## src/rtl/obstacle_field.sv

```systemverilog
// obstacle_field: falling-obstacle game engine.
//   A field of 16 green rows scrolls downward (g1 = top) every SHIFT_PERIOD
//   clocks. Every other shift inserts an obstacle row with a 3-bit gap at a
//   position picked by an LFSR; the rows in between are empty. The player is
//   a one-hot marker displayed on the same row as g4, and the game ends when
//   the marker overlaps a set bit of g4.
// Ports:
//   clk        system clock, rising edge
//   RST_n      asynchronous active-low reset
//   start      start/restart request (level)
//   left/right move the player toward bit 15 / bit 0 on a rising edge
//   g1..g16    registered green rows, top to bottom
//   row16      registered one-hot player marker
//   collision  high while the game is over
//   score      completed shifts since start, saturating at 255
//
// state  | meaning
// S_IDLE | waiting for start; field cleared, score from last game shown
// S_RUN  | field scrolling, player moves accepted, overlap checked
// S_OVER | everything frozen, collision flag held
module obstacle_field #(
  parameter int unsigned SHIFT_PERIOD = 25_000_000,
  parameter logic [15:0] LFSR_SEED    = 16'hACE1
) (
  input  logic        clk,
  input  logic        RST_n,
  input  logic        start,
  input  logic        left,
  input  logic        right,
  output logic [15:0] g1,
  output logic [15:0] g2,
  output logic [15:0] g3,
  output logic [15:0] g4,
  output logic [15:0] g5,
  output logic [15:0] g6,
  output logic [15:0] g7,
  output logic [15:0] g8,
  output logic [15:0] g9,
  output logic [15:0] g10,
  output logic [15:0] g11,
  output logic [15:0] g12,
  output logic [15:0] g13,
  output logic [15:0] g14,
  output logic [15:0] g15,
  output logic [15:0] g16,
  output logic [15:0] row16,
  output logic        collision,
  output logic [7:0]  score
);

  localparam int unsigned TW = (SHIFT_PERIOD > 1) ? $clog2(SHIFT_PERIOD) : 1;
  localparam logic [TW-1:0] TICK_LAST = TW'(SHIFT_PERIOD - 1);
  localparam logic [15:0] PLAYER_HOME = 16'h0080;

  typedef enum logic [1:0] {S_IDLE, S_RUN, S_OVER} state_e;

  state_e        state_q, state_d;
  logic [15:0]   rows_q [16];
  logic [15:0]   rows_d [16];
  logic [15:0]   row16_q, row16_d;
  logic          coll_q, coll_d;
  logic [7:0]    score_q, score_d;
  logic [TW-1:0] tick_q, tick_d;
  logic          par_q, par_d;
  logic [15:0]   lfsr_q, lfsr_d;
  logic          left_q, right_q;

  logic        left_rise, right_rise;
  logic        hit;
  logic        shift_evt;
  logic [3:0]  gap_pos;
  logic [15:0] new_row;
  logic        lfsr_fb;

  assign left_rise  = left & ~left_q;
  assign right_rise = right & ~right_q;
  assign hit        = |(row16_q & rows_q[3]);
  assign shift_evt  = (tick_q == TICK_LAST);
  // Gap occupies bits gap_pos..gap_pos+2, so it must stop at 13 to stay on the field.
  assign gap_pos    = (lfsr_q[3:0] > 4'd13) ? 4'd13 : lfsr_q[3:0];
  assign new_row    = par_q ? ~(16'h0007 << gap_pos) : 16'h0000;
  // Fibonacci taps 16,14,13,11 map to bits 15,13,12,10.
  assign lfsr_fb    = lfsr_q[15] ^ lfsr_q[13] ^ lfsr_q[12] ^ lfsr_q[10];

  always_comb begin
    state_d = state_q;
    rows_d  = rows_q;
    row16_d = row16_q;
    coll_d  = coll_q;
    score_d = score_q;
    tick_d  = tick_q;
    par_d   = par_q;
    lfsr_d  = lfsr_q;

    unique case (state_q)
      S_IDLE: begin
        if (start) begin
          state_d = S_RUN;
          rows_d  = '{default: '0};
          score_d = '0;
          tick_d  = '0;
          par_d   = 1'b0;
        end
      end
      S_RUN: begin
        // A hit freezes the field on the spot; the shift/move of that cycle is dropped.
        if (hit) begin
          state_d = S_OVER;
          coll_d  = 1'b1;
        end else begin
          if (shift_evt) begin
            tick_d    = '0;
            rows_d[0] = new_row;
            for (int i = 1; i < 16; i++) begin
              rows_d[i] = rows_q[i-1];
            end
            if (score_q != 8'hFF) begin
              score_d = score_q + 8'd1;
            end
            par_d  = ~par_q;
            lfsr_d = {lfsr_q[14:0], lfsr_fb};
          end else begin
            tick_d = tick_q + TW'(1);
          end
          if (left_rise && !right_rise && !row16_q[15]) begin
            row16_d = row16_q << 1;
          end else if (right_rise && !left_rise && !row16_q[0]) begin
            row16_d = row16_q >> 1;
          end
        end
      end
      S_OVER: begin
        if (start) begin
          state_d = S_IDLE;
          coll_d  = 1'b0;
          rows_d  = '{default: '0};
          row16_d = PLAYER_HOME;
        end
      end
      default: state_d = S_IDLE;
    endcase
  end

  always_ff @(posedge clk or negedge RST_n) begin
    if (!RST_n) begin
      state_q <= S_IDLE;
      rows_q  <= '{default: '0};
      row16_q <= PLAYER_HOME;
      coll_q  <= 1'b0;
      score_q <= '0;
      tick_q  <= '0;
      par_q   <= 1'b0;
      lfsr_q  <= LFSR_SEED;
      left_q  <= 1'b0;
      right_q <= 1'b0;
    end else begin
      state_q <= state_d;
      rows_q  <= rows_d;
      row16_q <= row16_d;
      coll_q  <= coll_d;
      score_q <= score_d;
      tick_q  <= tick_d;
      par_q   <= par_d;
      lfsr_q  <= lfsr_d;
      left_q  <= left;
      right_q <= right;
    end
  end

  assign g1        = rows_q[0];
  assign g2        = rows_q[1];
  assign g3        = rows_q[2];
  assign g4        = rows_q[3];
  assign g5        = rows_q[4];
  assign g6        = rows_q[5];
  assign g7        = rows_q[6];
  assign g8        = rows_q[7];
  assign g9        = rows_q[8];
  assign g10       = rows_q[9];
  assign g11       = rows_q[10];
  assign g12       = rows_q[11];
  assign g13       = rows_q[12];
  assign g14       = rows_q[13];
  assign g15       = rows_q[14];
  assign g16       = rows_q[15];
  assign row16     = row16_q;
  assign collision = coll_q;
  assign score     = score_q;

endmodule
```

## config.mk

```make
export PLATFORM = ihp-sg13g2
export DESIGN_NAME = obstacle_field
export DESIGN_NICKNAME = d
export VERILOG_FILES = /design/src/rtl/obstacle_field.sv
export SDC_FILE = /design/constraint.sdc
export NUM_CORES = 1
export LEC_CHECK = 0
export BUFFER_PORTS_ARGS = -buffer_cell sg13g2_buf_1
export CORE_ASPECT_RATIO = 0.8
export CORE_UTILIZATION = 51
export CTS_CLUSTER_SIZE = 5
export DETAILED_ROUTE_END_ITERATION = 8
export GPL_ROUTABILITY_DRIVEN = 0
export PLACE_DENSITY_LB_ADDON = 0.08
export SLEW_MARGIN = 10
export SYNTH_ARGS = -nofsm -noshare
export SYNTH_HDL_FRONTEND = slang
export SYNTH_SLANG_ARGS = --single-unit
```

## constraint.sdc

```tcl
create_clock -name clk -period 1.5 [get_ports clk]
set_clock_uncertainty 0.2 [all_clocks]
set_input_delay 0.225 -clock clk [delete_from_list [all_inputs] [get_ports clk]]
set_output_delay 0.225 -clock clk [all_outputs]
set_load 0.02 [all_outputs]
```

==> metrics.csv, run 1 <==
metric,value,unit
fmax,0.590,GHz
Net Sw Power,0.00571,W
ANT nets after route,0,
core box area,54400,um2
first-pass GRT wire length,103,mm
CTS tree,built,
most frequent cells in the layout,"buf_1, o21ai_1, nand2_1",
Tcrit/Tclk final,113,%
crit end category,flip-flop,
status,"finished, violations left",
Clk network pwr share,45.1,%
total power,0.0286,W
relative slew slack,85.2,%
Max-Cap Viols,0,
# diodes,0,
row count,55,
Leak,1350,nW
crit path DAT,1780,ps
Sw Share,20.0,%
Yosys Warn Count,1,
routed wl Metal3,30.4,mm
leading area contributor after synthesis,dfrbpq_1,
worst reg-to-reg setup slack,-200,ps
Final Max Tran Viols,0,
Mapped Cells,1588,
TritonRoute pass-1 iters,5,
RSZ-0062 raised after global routing,true,
Slew @ Worst Pin,372,ps
Worst VDD drop,21.5,mV
die footprint,72600,um2
largest net degree at the start of global routing,17,
Sink Count,327,
Cell Count Post-Placement,2143,
Post-Layout Inst Area,38000,um2
"Endpoint, Worst Hold",lfsr_q[15]$_DFFE_PN1P_,
Clock transition at path regs,20,ps
DRT iter0 DRCs,999,
violated checks,"max-fanout violations, negative setup slack",
DRT Metal2 WL,34.3,mm
Worst Setup Start Kind,flip-flop,
Die Height,245,um
Overall Global Routing Usage,12.0,%
total grt overflow,0,
"commonest non-fill, non-tap cell in the layout",buf_1,
DR WL/cell,29.6,um
Netlist cell types,35,
Tap Cells,0,
Top Metal Used,Metal5,
detail-routed via count per cell,6.22,
synthesized area,28000,um2
Final Util,69.8,%
Post-Layout Cell Count,2281,
synthesized flop and latch total,327,
Worst Min Path Start,lfsr_q[14]$_DFFE_PN0P_,
TritonCTS Buffers,83,
Synth area leaders,"dfrbpq_1, o21ai_1, nand3_1, nand2_1, buf_4",
internal power,0.0229,W
DIE WIDTH,297,um
clock root buffer,buf_8,
sequential power share,42.9,%
nets@finish,2259,
Crit path top cell by count,buf_2,
Crit path largest cell delay,200,ps
num ports,286,
hpwl dp,51.3,mm
# DRC,0,
"Clk Latency, worst-skew pair",400,ps
"Hold Vio Cnt, Final",0,
r2r worst-path depth,9,
dpl ws,-316,ps
critical path class,flip-flop to flip-flop,
routed vias,14200,
Hold Path Class,flip-flop to flip-flop,
H-tree lvl count,4,
share of layout cells above drive strength 1,14.6,%
Hold Path Depth,1,
Synth top area share,57.3,%
P per Cell Area,753,nW/um2
synthesized area per cell,17.6,um2
Layout Area Growth over Synthesis,35.7,%
worst-path maximum fanout,3,
PnR worst setup slack,-195,ps
Total Wirelength,67.6,mm
number of port buffers,285,
Max clock buf depth,3,
Placed Area,32200,um2
"Setup violations, final",316,
post-synthesis sequential area ratio,57.3,%
WP data required,1580,ps
DR WL Metal4,2.82,mm
Reg-to-Reg End,score[3]$_DFFE_PN0P_,
reg2reg start,row16[13]$_DFFE_PN0P_,
initial antenna violation count,0,
Comb pwr share,11.9,%
Initial Utilization,51.4,%
Final min period,1700,ps
Post-Syn Nets,1593,
slowest CP cell,or3_1,
CP Cell Sequence,buf_2 -> a22oi_1 -> nand4_1 -> or3_1 -> buf_2 -> a22oi_1 -> buf_2 -> nand4_1 -> mux2_1,
fill cell count,2456,
max-fanout violation count,1,
vias in the first global route,14200,
-- flip-flops by register name, summed over array words and instances, names as in the netlist, 2 cells and up --
register  count
tick_q       25
g11          16
g1           16
g13          16
row16        16
score         8
g4           16
g6           16
g3           16
g10          16
g5           16
g9           16
g14          16
g15          16
g8           16
lfsr_q       16
g2           16
g12          16
g7           16
state_q       2
g16          16
-- power by group through the flow --
stage	Clock, W	Combinational [W]	Sequential, W
5_1_grt	0.0133	0.00372	0.0123
4_1_cts	0.0129	0.00331	0.0123
6_report	0.0129	0.00341	0.0123
3_3_place_gp	0	0.00306	0.0123
2_1_floorplan	0	0.00171	0.0124
3_5_place_dp	0	0.00312	0.0124
-- Yosys cell counts --
master / count
or2_1: 10
buf_8: 12
nor2b_1: 5
a22oi_1: 15
buf_16: 11
xnor2_1: 3
nor3_1: 6
a21oi_1: 12
nand3b_1: 1
nor2b_2: 1
or3_1: 2
nand4_1: 20
inv_1: 14
dfrbpq_1: 327
nor4_2: 1
xor2_1: 4
and2_1: 16
and3_1: 3
nor2_1: 23
mux2_1: 24
o21ai_1: 313
inv_2: 1
and4_1: 5
buf_1: 72
nor2_2: 1
a21o_1: 19
nor3_2: 1
buf_4: 44
a221oi_1: 2
buf_2: 10
nand2b_1: 17
nand3_1: 274
nand2_1: 308
nand2_2: 1
nor4_1: 10
-- stage by stage --
step | TNS (ps) | hold slack, ps
2_1_floorplan | -15820 | 57.2
3_3_place_gp | -37800 | 65.0
4_1_cts | -36600 | 69.0
6_report | -34780 | 70.8
3_5_place_dp | -41110 | 66.5
5_1_grt | -59140 | 88.5
-- kinds of logic after synthesis --
family,after synthesis,synth area share [%]
mux,24,1.56
compound gates,361,12.1
simple gates,705,21.2
xor+xnor,7,0.363
flops,327,57.3
buf+inv,164,7.57
-- area by class of cell --
class / instances / area (um2) / area share (%)
Sequential cell: 327 / 16100 / 42.3
Multi-Input combinational cell: 1097 / 9930 / 26.2
Timing Repair Buffer: 730 / 7380 / 19.5
Clock buffer: 112 / 4500 / 11.9
Inverter: 15 / 83.5 / 0.220
-- worst max path at each step --
stage	slack, ps	startpoint	to
6_report	-200	row16[13]$_DFFE_PN0P_	score[3]$_DFFE_PN0P_
5_1_grt	-250	g4[15]$_DFFE_PN0P_	score[2]$_DFFE_PN0P_
4_1_cts	-160	state_q[0]$_DFFE_PN0P_	g4[14]$_DFFE_PN0P_
3_5_place_dp	-320	tick_q[3]$_DFFE_PN0P_	g15[2]$_DFFE_PN0P_
3_3_place_gp	-210	tick_q[21]$_DFFE_PN0P_	g4[14]$_DFFE_PN0P_
2_1_floorplan	-70	state_q[0]$_DFFE_PN0P_	g1[11]$_DFFE_PN0P_
-- repair_timing --
item / CTS / global route
setup endpoints to repair: 310 / 325
hold buffers: 3 / 0
pin swaps: 50 / 25
gates cloned: 0 / 0
gates resized for setup: 93 / 35
endpoints found under the hold margin: 4 / 0
setup buffers: 25 / 9
-- worst max-delay path: cells and delay by family (launching register included) --
family                 cells  cell delay (ps)
AO/OA/AOI/OAI              2              230
flip-flops                 1              180
multiplexers               1              160
buffers and inverters      3              310
AND/OR/NAND/NOR            3              490
-- routing by layer --
layer / vias up / GRT usage [%]
Metal3: 433 / 19.2
Metal1: 7160 / -
Metal5: - / 0
Metal2: 6586 / 29.8
Metal4: 2 / 0.308
(Power assumes the default switching activity.)
==> run 2, diff against run 1 <==
- RECOVER_POWER: not set -> 100
==> run 2 against run 1 <==
Net effect: the flow still finishes with violations (max-fanout violations, negative setup slack); fmax is 0.29% higher; core utilization is 0.44 points lower; first-iteration DRC count is 4.5% lower; via count is 0.20% higher; worst setup slack better by 4.9 ps; non-clock buffer count stayed put; wire length hardly changed; cell count stayed put; largest power group unchanged.
==> metrics.csv, run 2 (synthesis results as in run 1) <==
metric,value,unit,change
status,"finished, violations left",,unchanged
violated checks,"max-fanout violations, negative setup slack",,unchanged
Tap Cells,0,,unchanged
max FFs per register,25,,unchanged
core box area,54400,um2,unchanged
Final min period,1690,ps,was 1700 ps
# DRC,0,,unchanged
first-pass GRT wire length,103,mm,unchanged
largest net degree at the start of global routing,17,,unchanged
DRT iter0 DRCs,954,,was 999
most frequent cells in the layout,"buf_1, dfrbpq_1, o21ai_1",,"was buf_1, o21ai_1, nand2_1"
# diodes,0,,unchanged
Final Util,69.4,%,was 69.8%
total grt overflow,0,,unchanged
PnR worst setup slack,-190,ps,was -195 ps
Total Wirelength,67.5,mm,was 67.6 mm
Sink Count,327,,unchanged
dpl ws,-316,ps,unchanged
Tcrit/Tclk final,113,%,about the same
fmax,0.592,GHz,was 0.590 GHz
worst-path maximum fanout,3,,unchanged
Final Max Tran Viols,0,,unchanged
CTS tree,built,,unchanged
critical path class,flip-flop to flip-flop,,unchanged
max-fanout violation count,1,,unchanged
clock root buffer,buf_8,,unchanged
WP data required,1580,ps,about the same
row count,55,,unchanged
Max-Cap Viols,0,,unchanged
RSZ-0062 raised after global routing,true,,unchanged
"commonest non-fill, non-tap cell in the layout",buf_1,,unchanged
"Clk Latency, worst-skew pair",400,ps,about the same
DIE WIDTH,297,um,unchanged
Crit path largest cell delay,200,ps,about the same
H-tree lvl count,4,,unchanged
largest register by flop count,tick_q,,unchanged
Leak,1350,nW,about the same
DR WL/cell,29.6,um,about the same
DR WL Metal4,2.91,mm,was 2.82 mm
initial antenna violation count,0,,unchanged
TritonRoute pass-1 iters,5,,unchanged
Slew @ Worst Pin,295,ps,was 372 ps
crit path DAT,1770,ps,was 1780 ps
routed vias,14200,,about the same
relative slew slack,88.2,%,was 85.2%
P per Cell Area,756,nW/um2,was 753 nW/um2
number of port buffers,285,,unchanged
Hold Path Class,flip-flop to flip-flop,,unchanged
fill cell count,2490,,was 2456
Die Height,245,um,unchanged
Post-Layout Inst Area,37700,um2,was 38000 um2
Max clock buf depth,3,,unchanged
die footprint,72600,um2,unchanged
Worst Setup Start Kind,flip-flop,,unchanged
Worst VDD drop,21.6,mV,was 21.5 mV
slowest CP cell,or3_1,,unchanged
"Hold Vio Cnt, Final",0,,unchanged
Layout Area Growth over Synthesis,34.8,%,was 35.7%
nets@finish,2259,,unchanged
hpwl dp,51.3,mm,unchanged
DRT Metal2 WL,34.1,mm,was 34.3 mm
share of layout cells above drive strength 1,12.5,%,was 14.6%
Overall Global Routing Usage,12.0,%,unchanged
detail-routed via count per cell,6.23,,was 6.22
ANT nets after route,0,,unchanged
"Setup violations, final",317,,was 316
CP Cell Sequence,buf_1 -> a22oi_1 -> nand4_1 -> or3_1 -> buf_2 -> a22oi_1 -> buf_2 -> nand4_1 -> mux2_1,,was buf_2 -> a22oi_1 -> nand4_1 -> or3_1 -> buf_2 -> a22oi_1 -> buf_2 -> nand4_1 -> mux2_1
Clock transition at path regs,20,ps,about the same
num ports,286,,unchanged
Initial Utilization,51.4,%,unchanged
Placed Area,32200,um2,unchanged
vias in the first global route,14200,,unchanged
Fin Hold WS,70.7,ps,was 70.8 ps
crit end category,flip-flop,,unchanged
routed wl Metal3,30.5,mm,was 30.4 mm
TritonCTS Buffers,83,,unchanged
-- run 2: cell count changes in the layout (fill, tap and decap cells not counted) --
| cell | delta |
|---|---|
| buf_2 | -17 |
| buf_1 | +29 |
| dfrbpq_1 | +17 |
| buf_8 | -10 |
| dlygate4sd2_1 | +1 |
| buf_4 | -3 |
| dfrbpq_2 | -17 |
-- run 2: final cells by class --
class                   count  area [um2]  area share [%]
clock buffers             112        4500            11.9
inverters                  15        83.5           0.221
flip-flops and latches    327       16000            42.5
repair buffers            730        7180            19.0
multi-input cells        1097        9930            26.3
-- run 2: path summary, 6_finish.rpt --
kind / slack [ps] / endpoint / startpoint / cells after the start
setup / recovery: -190 / score[3]$_DFFE_PN0P_ / row16[13]$_DFFE_PN0P_ / 9
setup reg to reg: -190 / score[3]$_DFFE_PN0P_ / row16[13]$_DFFE_PN0P_ / 9
min in group asynchronous: 130 / g2[7]$_DFFE_PN0P_ / RST_n / 2
hold reg to reg: 70 / lfsr_q[15]$_DFFE_PN1P_ / lfsr_q[14]$_DFFE_PN0P_ / 1
hold / removal: 70 / lfsr_q[15]$_DFFE_PN1P_ / lfsr_q[14]$_DFFE_PN0P_ / 1
max in group asynchronous: 150 / par_q$_DFFE_PN0P_ / RST_n / 5
-- run 2: repair_timing --
item,4_1_cts,5_1_grt
gates resized for setup,93,35
pin swaps,50,25
setup buffers,25,9
hold endpoints to repair,4,0
hold buffers,3,0
endpoints found under the setup margin,310,325
-- run 2: per-stage QoR --
stage               TNS [ps]  total power, W  std cells
floorplan             -15820          0.0141       1588
global placement      -37800          0.0154       2138
detailed placement    -41110          0.0155       2143
CTS                   -36600          0.0285       2275
global route          -59300          0.0293       2281
finish                -33880          0.0285       2281
-- run 2: routing by layer --
layer	vias to the layer above	GRT usage (%)	share of wire (%)
Metal1	7159	-	-
Metal2	6602	29.8	51
Metal3	447	19.2	45
Metal4	2	0.308	4.3
Metal5	-	0	0.0059
-- run 2: worst max-delay path, delay by kind of cell (launching register included) --
| family | cells | cell delay, ps |
|---|---|---|
| buf+inv | 3 | 310 |
| simple gates | 3 | 490 |
| flops | 1 | 180 |
| mux | 1 | 150 |
| compound gates | 2 | 230 |
-- run 2: power by group --
part,switching [W],total (W),internal (W)
Combinational,0.00217,0.00338,0.00122
Clock,0.00344,0.0129,0.00946
Sequential,0.000107,0.0123,0.0122
Total,0.00571,0.0285,0.0228
==> run 3, diff against run 2 <==
- SKIP_LAST_GASP: not set -> 1
==> run 3 against run 2 <==
Net effect: the run still ends with max-fanout violations, negative setup slack unresolved; cell area is 0.23% higher; critical path depth stayed put; via count is 0.34% higher; register-to-register slack hardly changed; fmax is 0.77% higher; clock power hardly changed; first-iteration DRC count is 11% lower; sequential cell count stayed put; hold slack hardly changed; non-clock buffer count is 2 higher; critical path type unchanged; critical endpoint unchanged; largest cell class unchanged.
==> metrics.csv, run 3 (synthesis results as in run 1) <==
metric,value,unit,change
clock root buffer,buf_8,,unchanged
Final Util,69.5,%,was 69.4%
detail-routed via count per cell,6.25,,was 6.23
"Hold Vio Cnt, Final",0,,unchanged
DR WL/cell,29.6,um,about the same
hpwl dp,51.3,mm,unchanged
Clk network pwr share,45.1,%,was 45.2%
layer with the highest usage,Metal2,,unchanged
worst reg-to-reg setup slack,-180,ps,was -190 ps
"Setup violations, final",321,,was 317
P per Cell Area,756,nW/um2,about the same
row count,55,,unchanged
fmax,0.596,GHz,was 0.592 GHz
Net Sw Power,0.00573,W,was 0.00571 W
Die Height,245,um,unchanged
DRT iter0 DRCs,853,,was 954
Comb pwr share,12.0,%,was 11.9%
"Clk Latency, worst-skew pair",400,ps,about the same
violated checks,"max-fanout violations, negative setup slack",,unchanged
ANT nets after route,0,,unchanged
total grt overflow,0,,unchanged
TritonCTS Buffers,83,,unchanged
Slew @ Worst Pin,282,ps,was 295 ps
TritonRoute pass-1 iters,5,,unchanged
sequential power share,42.9,%,was 43.0%
DIE WIDTH,297,um,unchanged
Sw Share,20.0,%,about the same
Worst VDD drop,22.1,mV,was 21.6 mV
Tcrit/Tclk final,112,%,was 113%
Worst Min Path Start,lfsr_q[14]$_DFFE_PN0P_,,unchanged
num ports,286,,unchanged
crit path DAT,1760,ps,was 1770 ps
Clock transition at path regs,20,ps,about the same
reg2reg start,row16[13]$_DFFE_PN0P_,,unchanged
crit end category,flip-flop,,unchanged
status,"finished, violations left",,unchanged
max-fanout violation count,1,,unchanged
first-pass GRT wire length,103,mm,about the same
Final min period,1680,ps,was 1690 ps
internal power,0.0229,W,was 0.0228 W
Tap Cells,0,,unchanged
PnR worst setup slack,-177,ps,was -190 ps
GR Util Metal4,0.308,%,unchanged
total power,0.0286,W,was 0.0285 W
# diodes,0,,unchanged
"commonest non-fill, non-tap cell in the layout",buf_1,,unchanged
H-tree lvl count,4,,unchanged
# DRC,0,,unchanged
Initial Utilization,51.4,%,unchanged
critical path class,flip-flop to flip-flop,,unchanged
nets@finish,2261,,was 2259
Max-Cap Viols,0,,unchanged
most frequent cells in the layout,"buf_1, dfrbpq_1, o21ai_1",,unchanged
vias in the first global route,14200,,about the same
max FFs per register,25,,unchanged
initial antenna violation count,0,,unchanged
largest net degree at the start of global routing,17,,unchanged
"Endpoint, Worst Hold",lfsr_q[15]$_DFFE_PN1P_,,unchanged
Layout Area Growth over Synthesis,35.1,%,was 34.8%
setup_tns,-35350,ps,was -33880 ps
largest register by flop count,tick_q,,unchanged
Hold Path Class,flip-flop to flip-flop,,unchanged
relative slew slack,88.8,%,was 88.2%
WP data required,1580,ps,about the same
Sink Count,327,,unchanged
Reg-to-Reg End,score[3]$_DFFE_PN0P_,,unchanged
Worst Setup Start Kind,flip-flop,,unchanged
RSZ-0062 raised after global routing,true,,unchanged
Total Wirelength,67.6,mm,was 67.5 mm
Metal2 usage,29.8,%,about the same
number of port buffers,285,,unchanged
Placed Area,32200,um2,unchanged
routed vias,14300,,was 14200
Post-Layout Inst Area,37800,um2,was 37700 um2
CTS tree,built,,unchanged
Max clock buf depth,3,,unchanged
r2r worst-path depth,9,,unchanged
Final Max Tran Viols,0,,unchanged
die footprint,72600,um2,unchanged
Overall Global Routing Usage,12.0,%,about the same
Leak,1340,nW,was 1350 nW
worst-path maximum fanout,3,,unchanged
Hold Path Depth,1,,unchanged
core box area,54400,um2,unchanged
share of layout cells above drive strength 1,12.8,%,was 12.5%
Metal3 Track Usage GR,19.2,%,about the same
run 3: changes by cell type in the layout (fill, tap and decap cells not counted), moves of 2 or more:
cell / before / now
buf_8: 46 / 49
nor4_1: 5 / 3
buf_1: 579 / 577
nor4_2: 6 / 8
buf_2: 57 / 59
run 3: layer usage:
metal	routed length (um)	vias up
Metal2	34000	6627
Metal5	39	-
Metal1	-	7177
Metal3	30400	450
Metal4	3080	5
run 3: repair_timing:
| item | CTS | global route |
|---|---|---|
| resized for setup | 91 | 48 |
| hold buffers | 3 | 0 |
| endpoints found under the setup margin | 310 | 325 |
| pin swaps | 49 | 29 |
| setup buffers | 25 | 11 |
| endpoints found under the hold margin | 4 | 0 |
run 3: layout make-up:
cell class,instances,area [um2]
fillers,2477,16600
flip-flops and latches,327,16000
multi-input cells,1097,9960
repair buffers,732,7240
clock buffers,112,4500
inverters,15,83.5
run 3: worst max-delay path by stage:
stage | start | end | slack, ps | depth (start not counted)
finish | row16[13]$_DFFE_PN0P_ | score[3]$_DFFE_PN0P_ | -180 | 9
CTS | state_q[0]$_DFFE_PN0P_ | g4[14]$_DFFE_PN0P_ | -160 | 9
floorplan | state_q[0]$_DFFE_PN0P_ | g1[11]$_DFFE_PN0P_ | -70 | 11
global route | g4[15]$_DFFE_PN0P_ | score[2]$_DFFE_PN0P_ | -250 | 8
detailed placement | tick_q[3]$_DFFE_PN0P_ | g15[2]$_DFFE_PN0P_ | -320 | 10
global placement | tick_q[21]$_DFFE_PN0P_ | g4[14]$_DFFE_PN0P_ | -210 | 9
run 3: power groups by stage:
| stage | logic (W) | registers (W) | clock network (W) |
|---|---|---|---|
| after floorplan | 0.00171 | 0.0124 | 0 |
| after global placement | 0.00306 | 0.0123 | 0 |
| after detailed placement | 0.00312 | 0.0124 | 0 |
| after CTS | 0.00331 | 0.0123 | 0.0129 |
| after global routing | 0.00376 | 0.0123 | 0.0133 |
| final | 0.00345 | 0.0123 | 0.0129 |
run 3: through the flow:
stage | cells | hold WS, ps | worst slack [ps]
finish | 2283 | 70.8 | -177
global route | 2283 | 88.5 | -250
CTS | 2275 | 69.0 | -162
detailed placement | 2143 | 66.5 | -316
global placement | 2138 | 65.0 | -213
floorplan | 1588 | 57.2 | -71.8
run 3: critical path, cell delays in order (launching register included):
cell and delay [ps]:
dfrbpq_2 180, buf_1 70, a22oi_1 90, nand4_1 180, or3_1 200, buf_2 100
a22oi_1 140, buf_2 140, nand4_1 110, mux2_1 150
